==> src/rtl/ucsbece154b_pipe_pkg.sv <==
// Shared types and constants for the pipeline hazard sequencer.
// Holds the sequencer state encoding, the forwarding-select codes and the forwarding-priority function.
package ucsbece154b_pipe_pkg;

   typedef enum logic [1:0] {
      RUN     = 2'd0,
      IWAIT   = 2'd1,
      RECOVER = 2'd2
   } state_t;

   localparam logic [1:0] FWD_RF  = 2'b00;
   localparam logic [1:0] FWD_WB  = 2'b01;
   localparam logic [1:0] FWD_MEM = 2'b10;

   // Memory stage holds the younger result, so it wins over writeback.
   function automatic logic [1:0] fwd_sel(
      input logic [4:0] rs,
      input logic       wr_m,
      input logic [4:0] rd_m,
      input logic       wr_w,
      input logic [4:0] rd_w
   );
      if (wr_m && (rd_m != 5'd0) && (rd_m == rs))
         return FWD_MEM;
      else if (wr_w && (rd_w != 5'd0) && (rd_w == rs))
         return FWD_WB;
      else
         return FWD_RF;
   endfunction

endpackage

==> src/rtl/ucsbece154b_perf_counters.sv <==
// Four saturating event counters: cycles, issued instructions, branches, mispredicts.
// Built only when PERF_CNT_EN is defined.
module ucsbece154b_perf_counters
   import ucsbece154b_pipe_pkg::*;
#(
   parameter int CNT_W = 32
) (
   input  logic             clk,
   input  logic             reset,
   input  logic [3:0]       i_inc,
   output logic [CNT_W-1:0] o_cycle,
   output logic [CNT_W-1:0] o_instr,
   output logic [CNT_W-1:0] o_br,
   output logic [CNT_W-1:0] o_miss
);

   genvar gi;
   generate
      for (gi = 0; gi < 4; gi++) begin : g_cnt
         logic [CNT_W-1:0] r_cnt;
         // Hold at all-ones instead of wrapping.
         always_ff @(posedge clk) begin
            if (reset)
               r_cnt <= '0;
            else if (i_inc[gi] && (r_cnt != {CNT_W{1'b1}}))
               r_cnt <= r_cnt + 1'b1;
         end
      end
   endgenerate

   assign o_cycle = g_cnt[0].r_cnt;
   assign o_instr = g_cnt[1].r_cnt;
   assign o_br    = g_cnt[2].r_cnt;
   assign o_miss  = g_cnt[3].r_cnt;

endmodule

==> src/rtl/ucsbece154b_hazard_ctrl.sv <==
// Pipeline sequencer: stall/flush/forward control, misprediction redirect, imem-wait stalls.
// Optional performance counters are enabled by defining PERF_CNT_EN.
module ucsbece154b_hazard_ctrl
   import ucsbece154b_pipe_pkg::*;
#(
   parameter int XLEN  = 32,
   parameter int CNT_W = 32
) (
   input  logic             clk,
   input  logic             reset,
   input  logic [4:0]       Rs1D,
   input  logic [4:0]       Rs2D,
   input  logic [4:0]       Rs1E,
   input  logic [4:0]       Rs2E,
   input  logic [4:0]       RdE,
   input  logic             LoadE,
   input  logic             RegWriteM,
   input  logic             RegWriteW,
   input  logic [4:0]       RdM,
   input  logic [4:0]       RdW,
   input  logic             BranchE,
   input  logic             JumpE,
   input  logic             MispredictE,
   input  logic [XLEN-1:0]  PCTargetE,
   input  logic             ImemReady,
   output logic             StallF,
   output logic             StallD,
   output logic             FlushD,
   output logic             FlushE,
   output logic [1:0]       ForwardAE,
   output logic [1:0]       ForwardBE,
   output logic             RedirectF,
   output logic [XLEN-1:0]  RedirectPC,
   output logic [CNT_W-1:0] CycleCnt,
   output logic [CNT_W-1:0] InstrCnt,
   output logic [CNT_W-1:0] BrCnt,
   output logic [CNT_W-1:0] BrMissCnt
);

   state_t          r_state;
   state_t          w_state_next;
   logic [XLEN-1:0] r_pc;
   logic [XLEN-1:0] w_pc_next;
   logic            w_lw_stall;

   assign w_lw_stall = LoadE && (RdE != 5'd0) && ((RdE == Rs1D) || (RdE == Rs2D));

   always_ff @(posedge clk) begin
      if (reset) begin
         r_state <= RUN;
         r_pc    <= '0;
      end else begin
         r_state <= w_state_next;
         r_pc    <= w_pc_next;
      end
   end

   always_comb begin
      StallF       = 1'b0;
      StallD       = 1'b0;
      FlushD       = 1'b0;
      FlushE       = 1'b0;
      ForwardAE    = FWD_RF;
      ForwardBE    = FWD_RF;
      RedirectF    = 1'b0;
      RedirectPC   = '0;
      w_state_next = r_state;
      w_pc_next    = r_pc;
      if (!reset) begin
         ForwardAE = fwd_sel(Rs1E, RegWriteM, RdM, RegWriteW, RdW);
         ForwardBE = fwd_sel(Rs2E, RegWriteM, RdM, RegWriteW, RdW);
         unique case (r_state)
            RUN: begin
               // Mispredict overrides both imem wait and load-use: F must not hold.
               if (MispredictE) begin
                  FlushD = 1'b1;
                  FlushE = 1'b1;
                  if (ImemReady) begin
                     RedirectF  = 1'b1;
                     RedirectPC = PCTargetE;
                  end else begin
                     w_pc_next    = PCTargetE;
                     w_state_next = RECOVER;
                  end
               end else if (!ImemReady) begin
                  StallF       = 1'b1;
                  StallD       = 1'b1;
                  FlushE       = 1'b1;
                  w_state_next = IWAIT;
               end else if (w_lw_stall) begin
                  StallF = 1'b1;
                  StallD = 1'b1;
                  FlushE = 1'b1;
               end
            end
            IWAIT: begin
               if (!ImemReady) begin
                  StallF = 1'b1;
                  StallD = 1'b1;
                  FlushE = 1'b1;
               end else begin
                  w_state_next = RUN;
               end
            end
            RECOVER: begin
               // The fetch in flight is on the wrong path; release F only to take the redirect.
               FlushD = 1'b1;
               if (ImemReady) begin
                  RedirectF    = 1'b1;
                  RedirectPC   = r_pc;
                  w_state_next = RUN;
               end else begin
                  StallF = 1'b1;
               end
            end
            default: w_state_next = RUN;
         endcase
      end
   end

`ifdef PERF_CNT_EN
   ucsbece154b_perf_counters #(
      .CNT_W (CNT_W)
   ) u_perf (
      .clk     (clk),
      .reset   (reset),
      .i_inc   ({MispredictE, BranchE | JumpE, ~FlushE, 1'b1}),
      .o_cycle (CycleCnt),
      .o_instr (InstrCnt),
      .o_br    (BrCnt),
      .o_miss  (BrMissCnt)
   );
`else
   logic w_unused_perf;
   assign w_unused_perf = BranchE ^ JumpE;
   assign CycleCnt  = '0;
   assign InstrCnt  = '0;
   assign BrCnt     = '0;
   assign BrMissCnt = '0;
`endif

endmodule

==> config.mk <==
export PLATFORM = ihp-sg13g2
export DESIGN_NAME = ucsbece154b_hazard_ctrl
export DESIGN_NICKNAME = d
export VERILOG_FILES = /design/src/rtl/ucsbece154b_pipe_pkg.sv /design/src/rtl/ucsbece154b_perf_counters.sv /design/src/rtl/ucsbece154b_hazard_ctrl.sv
export SDC_FILE = /design/constraint.sdc
export NUM_CORES = 1
export LEC_CHECK = 0
export BUFFER_PORTS_ARGS = -buffer_cell sg13g2_buf_2
export CELL_PAD_IN_SITES_DETAIL_PLACEMENT = 2
export CELL_PAD_IN_SITES_GLOBAL_PLACEMENT = 2
export CORE_UTILIZATION = 23
export DETAILED_ROUTE_END_ITERATION = 12
export PLACE_DENSITY = 0.8
export SYNTH_ARGS = -nofsm -noshare
export SYNTH_HDL_FRONTEND = slang
export SYNTH_SLANG_ARGS = --single-unit
export TNS_END_PERCENT = 5
==> constraint.sdc <==
create_clock -name clk -period 1 [get_ports clk]
set_input_delay 0.05 -clock clk [delete_from_list [all_inputs] [get_ports clk]]
set_output_delay 0.05 -clock clk [all_outputs]
set_load 0.02 [all_outputs]
==> impl_metrics.csv, run 1 <==
group,metric,value,unit
floorplanning,core_region_area,22360,sq um
setup_path,ff2ff_path_depth,6,
timing,drv_slew,0,
global_route,grt_max_degree,9,
routing,ant_nets,0,
finish,mostFrequentLayoutCells,"128 x tielo, 122 x buf_2, 34 x a22oi_1, 34 x nand2_1, 34 x tiehi",
floorplanning,initial_core_util,23.89,%
floorplanning,die_area,35120,sq um
cts,cts-root-buf,"buf_8",
floorplanning,rows,39,
yosys,synth_area,5342,sq um
global_route,gr-total-overflow,0,
place,dp_hpwl,14970,um
yosys,synth-seq-area-share,31.19,%
power_and_ir_drop,ir_drop,9.534,mV
power_and_ir_drop,post-layout-total-power,3.870,mW
global_route,antenna_found_initial,0,
yosys,ys_ff_latch,34,
min_path,min_to,"r_pc[30]",
place,dp.cells,593,
finish,final_nets,691,
cts,clk_pin_slew,0.03,ns
cts,clk_latency,0.17,ns
finish,post-route-cell-area,7192,sq um
setup_path,cp-start-kind,"flip-flop",
yosys,netlist_instances,428,
floorplanning,taps,0,
timing,tns,-3.743,ns
setup_path,endpoint_kind,"output port",
power_and_ir_drop,p_clk_share,28.3,%
setup_path,worst-setup-path-type,"flip-flop to output port",
floorplanning,die_h,187.4,um
finish,area_growth,34.65,%
cts,cts_buffer_depth,2,
power_and_ir_drop,p_sw,966.5,uW
power_and_ir_drop,power_leakage,952.6,nW
global_route,grt_pass1_wl,25260,um
routing,postRouteWirelength,17430,um
flow_run,cap_violations,0,
routing,routed_via_density,4.628,
timing,hold_viol,0,
power_and_ir_drop,internal_power,2.903,mW
power_and_ir_drop,pwr-share-comb,21.6,%
timing,relSlewSlack,91.50,%
timing,fmax,879.6,MHz
min_path,hp-start,"PCTargetE[30]",
timing,final.setup.worst_slack,-0.1368,ns
setup_path,critPathRequiredTime,0.95,ns
place,portBuffers,114,
setup_path,reg2reg_from,"r_state[0]",
global_route,grt_util_all_layers,6.373,%
power_and_ir_drop,power.density,538.1,nW/um^2
cts,cts_tree,"done",
finish,drive_gt1_share,27.46,%
timing,tightest_slew,0.2131,ns
cts,cts_made_buffers,9,
routing,drc_errors,0,
finish,fillers,1686,
yosys,synth-main-ff-cell,"dfrbpq_1",
timing,whs,0.05911,ns
yosys,syn_area_per_cell,12.48,sq um
cts,htreeDepth,3,
floorplanning,die_x,187.4,um
routing,drt_iter0_drc,104,
place,gp_congestion,0.5880,
timing,timing.final.crit_share,113.7,%
finish,fin_util,32.16,%
status,status,"finished, violations left",
place,placed_cell_area,6610,sq um
timing,clock_skew,0.001671,ns
setup_path,cp_max_fo,8,
finish,final_cells,619,
status,violations,"setup timing",
setup_path,arrival,1.09,ns
routing,detail_route.wl_per_cell,28.15,um
routing,firstDrtPassIters,4,
cts,cts_sinks,34,
finish,final_common_cell,"tielo",
global_route,grt_pass1_vias,3278,
timing,fanout_violations,0,
place,place_ws,-0.06858,ns
floorplanning,io_pins,245,
timing,setup_viol,59,
finish,diodes,0,
timing,rsz0062_at_grt,"yes",
setup_path,r2r_slack,-0.08,ns
min_path,hp-class,"input port to flip-flop",
power_and_ir_drop,switching_share,24.97,%
yosys,yosysWarnings,1,
min_path,hold_depth,3,
timing,min_period,1.137,ns
setup_path,reg2reg_to,"r_pc[26]",
power_and_ir_drop,power_frac_seq,50.2,%
routing,vias,2865,
yosys,yosysUniqueCellTypes,24,
-- state kept, by name, summed over array words and instances, names as in the netlist --
name,count
r_pc,32
r_state,2
-- Yosys cell counts, types with 2 or more instances --
| cell type | instances | share of area [%] |
|---|---|---|
| buf_1 | 134 | 18 |
| nor2_1 | 39 | 5.3 |
| nand2_1 | 35 | 4.8 |
| a21oi_1 | 34 | 5.8 |
| a22oi_1 | 34 | 6.9 |
| dfrbpq_1 | 34 | 31 |
| nand2b_1 | 33 | 5.6 |
| xor2_1 | 22 | 6.0 |
| buf_8 | 14 | 6.2 |
| xnor2_1 | 8 | 2.2 |
| nand3_1 | 5 | 0.85 |
| nor2b_1 | 5 | 0.85 |
| nor3_1 | 5 | 0.85 |
| o21ai_1 | 5 | 0.85 |
| inv_1 | 4 | 0.41 |
| nor4_1 | 3 | 0.61 |
| nor4_2 | 3 | 1.2 |
| or4_1 | 3 | 0.82 |
| and2_1 | 2 | 0.34 |
| buf_2 | 2 | 0.34 |
-- cell type report --
class                      count  area [sq um]  area share [%]
clock inverter                 6         32.66          0.4541
inverter                       4         21.77          0.3027
sequential                    34          1669           23.21
clock buffer                   9         212.3           2.952
multi-input combinational    237          2361           32.82
timing repair buffer         167          1720           23.92
tie                          162          1176           16.35
-- power by group through the flow --
| stage | logic, mW | clock network, mW | registers [mW] |
|---|---|---|---|
| finish | 0.834 | 1.09 | 1.94 |
| global route | 0.911 | 1.20 | 1.94 |
| CTS | 0.784 | 1.12 | 1.94 |
| detailed placement | 0.739 | 0 | 1.96 |
| global placement | 0.716 | 0 | 1.95 |
| floorplan | 0.618 | 0 | 1.95 |
-- worst max path at each step --
stage | cells after the start | startpoint | slack, ns | end
2_1_floorplan | 6 | r_state[1] | 0.12 | RedirectPC[10]
3_3_place_gp | 6 | r_state[0] | -0.01 | RedirectPC[20]
3_5_place_dp | 6 | r_state[0] | -0.07 | RedirectPC[18]
4_1_cts | 7 | r_state[1] | -0.1 | RedirectPC[2]
5_1_grt | 7 | r_state[1] | -0.20 | RedirectPC[2]
6_report | 7 | r_state[1] | -0.14 | RedirectPC[10]
-- worst max-delay path: stages (launching register included) --
cell	delay, ns
dfrbpq_2	0.20
nor2b_2	0.11
and2_2	0.15
buf_8	0.11
buf_8	0.07
a22oi_1	0.05
nor2_1	0.10
buf_2	0.13
-- kinds of logic (layout without fill, tap and decap cells) --
logic type / count (synthesis) / count (layout) / synth area share [%]
DFF: 34 / 34 / 31.19
xor gates and xnor gates: 30 / 30 / 8.154
and+or+nand+nor: 134 / 134 / 21.44
AOI/OAI and AO/OA: 73 / 73 / 13.53
other: 2 / 162 / 0.2718
buffers and inverters: 155 / 186 / 25.41
-- repair_timing --
action	4_1_cts	5_1_grt
endpoints found under the setup margin	44	68
setup buffers	10	1
pin swaps	5	5
resized for setup	33	14
hold buffers	0	0
-- metal layers --
layer | wire length, um | GRT usage, % | vias to the layer above
Metal5 | 0 | 0 | -
Metal4 | 202 | 0 | 0
Metal3 | 7000 | 9.224 | 27
Metal2 | 10230 | 17.17 | 1315
Metal1 | - | - | 1523
Power figures use the tool's default switching activity.
==> run 2: changes to the inputs <==
==> constraint.sdc (replaced) <==
create_clock -name clk -period 1 [get_ports clk]
set_input_delay 0.25 -clock clk [delete_from_list [all_inputs] [get_ports clk]]
set_output_delay 0.25 -clock clk [all_outputs]
set_load 0.02 [all_outputs]
==> impl_metrics.csv, run 2 (synthesis gave the netlist of run 1 again) <==
group,metric,value,unit
status,status,"finished, violations left",
status,violations,"setup timing",
routing,ant_nets,0,
routing,routed_via_density,4.646,
routing,drt_iter0_drc,149,
finish,mostFrequentLayoutCells,"128 x tielo, 106 x buf_2, 50 x buf_8",
setup_path,cp_max_fo,8,
timing,hold_viol,0,
place,gp_congestion,0.5965,
min_path,min_to,"r_pc[25]",
power_and_ir_drop,power.density,503.5,nW/um^2
floorplanning,io_pins,245,
setup_path,ff2ff_path_depth,6,
flow_run,cap_violations,0,
timing,tightest_slew,0.2424,ns
timing,rsz0062_at_grt,"yes",
finish,fillers,1604,
min_path,hp-start,"PCTargetE[25]",
min_path,hp-class,"input port to flip-flop",
finish,diodes,0,
floorplanning,die_x,187.4,um
floorplanning,core_region_area,22360,sq um
cts,cts_tree,"done",
timing,min_period,1.329,ns
finish,final_nets,714,
cts,clk_latency,0.17,ns
floorplanning,rows,39,
cts,cts-root-buf,"buf_8",
floorplanning,die_h,187.4,um
setup_path,cp-start-kind,"flip-flop",
cts,clk_pin_slew,0.03,ns
global_route,grt_pass1_wl,27650,um
floorplanning,initial_core_util,23.89,%
finish,regMostFlops,"r_pc",
power_and_ir_drop,post-layout-total-power,4.015,mW
finish,largest_reg_flops,32,
min_path,hold_depth,3,
floorplanning,die_area,35120,sq um
place,dp_hpwl,16310,um
timing,setup_viol,73,
finish,area_growth,49.29,%
cts,cts_sinks,34,
timing,drv_slew,0,
routing,detail_route.wl_per_cell,29.67,um
finish,fin_util,35.66,%
finish,post-route-cell-area,7974,sq um
routing,postRouteWirelength,19050,um
timing,clock_skew,0.003364,ns
setup_path,worst-setup-path-type,"flip-flop to output port",
floorplanning,taps,0,
finish,drive_gt1_share,32.71,%
setup_path,r2r_slack,-0.13,ns
place,placed_cell_area,7111,sq um
setup_path,arrival,1.08,ns
power_and_ir_drop,ir_drop,4.475,mV
timing,final.setup.worst_slack,-0.3293,ns
cts,cts_made_buffers,9,
setup_path,endpoint_kind,"output port",
global_route,grt_util_all_layers,7.030,%
global_route,gr-total-overflow,0,
finish,final_common_cell,"tielo",
finish,top_regs,"r_pc: 32 flops, r_state: 2 flops",
routing,firstDrtPassIters,4,
routing,drc_errors,0,
timing,fmax,752.3,MHz
place,portBuffers,114,
global_route,antenna_found_initial,0,
timing,timing.final.crit_share,132.9,%
setup_path,critPathRequiredTime,0.75,ns
cts,cts_buffer_depth,2,
global_route,grt_max_degree,9,
global_route,grt_pass1_vias,3468,
setup_path,reg2reg_to,"r_pc[20]",
setup_path,reg2reg_from,"r_state[0]",
timing,relSlewSlack,90.33,%
cts,htreeDepth,3,
routing,vias,2983,
power_and_ir_drop,power_leakage,932.0,nW
timing,fanout_violations,0,
==> run 2: changes by cell type in the layout (fill, tap and decap cells not counted), sizes merged <==
| cell | before | now |
|---|---|---|
| buf | 176 | 199 |
==> run 2: final cells by class <==
cell class              count  area [sq um]  share of cell area (%)
clock buffers               9         212.3                   2.662
tie cells                 162          1176                   14.74
multi-input cells         237          2488                   31.19
clock inverters             6         32.66                  0.4096
repair buffers            190          2377                   29.81
flip-flops and latches     34          1667                   20.91
inverters                   4         21.77                  0.2730
==> run 2: layer usage <==
metal,global-route usage [%],routed length (um),vias to the layer above
Metal5,0,0,-
Metal4,0.08794,157,0
Metal3,10.38,7749,20
Metal2,18.59,11140,1398
Metal1,-,-,1565
==> run 2: timing repair <==
item | 4_1_cts | 5_1_grt
setup endpoints to repair | 73 | 73
gates resized for setup | 33 | 27
setup buffers | 5 | 1
pin swaps | 19 | 10
hold buffers | 0 | 0
==> run 2: power breakdown <==
part	total, mW	internal [mW]	switching [mW]
clock	1.11	0.678	0.431
sequential	1.94	1.92	0.0228
combinational	0.965	0.393	0.572
==> run 2: per-stage QoR <==
step,instances,setup WS (ns),hold WS [ns],TNS [ns]
final,642,-0.3293,0.2563,-13.97
after detailed placement,622,-0.3598,0.3024,-18.00
after global placement,622,-0.3000,0.2922,-14.47
after floorplan,588,-0.08792,0.2802,-2.835
after CTS,642,-0.3575,0.2370,-14.87
after global routing,642,-0.4210,0.2445,-19.67
==> run 2: worst max-delay path by stage <==
stage           startpoint              to  slack [ns]  cells past startpoint
2_1_floorplan        reset    ForwardAE[0]       -0.09                      5
3_3_place_gp   MispredictE  RedirectPC[22]       -0.30                      8
3_5_place_dp   MispredictE  RedirectPC[18]       -0.36                      8
4_1_cts         r_state[0]  RedirectPC[16]       -0.36                      8
5_1_grt         r_state[1]   RedirectPC[4]       -0.42                      7
6_report        r_state[0]  RedirectPC[16]       -0.33                      8
==> run 2: worst max-delay path, stage by stage, from the launching register on <==
cell and delay, ns:
dfrbpq_2 0.20, buf_8 0.08, nor2b_2 0.05, and2_1 0.11, buf_8 0.10, buf_8 0.08, a22oi_1 0.10, nor2_2 0.09
buf_8 0.09
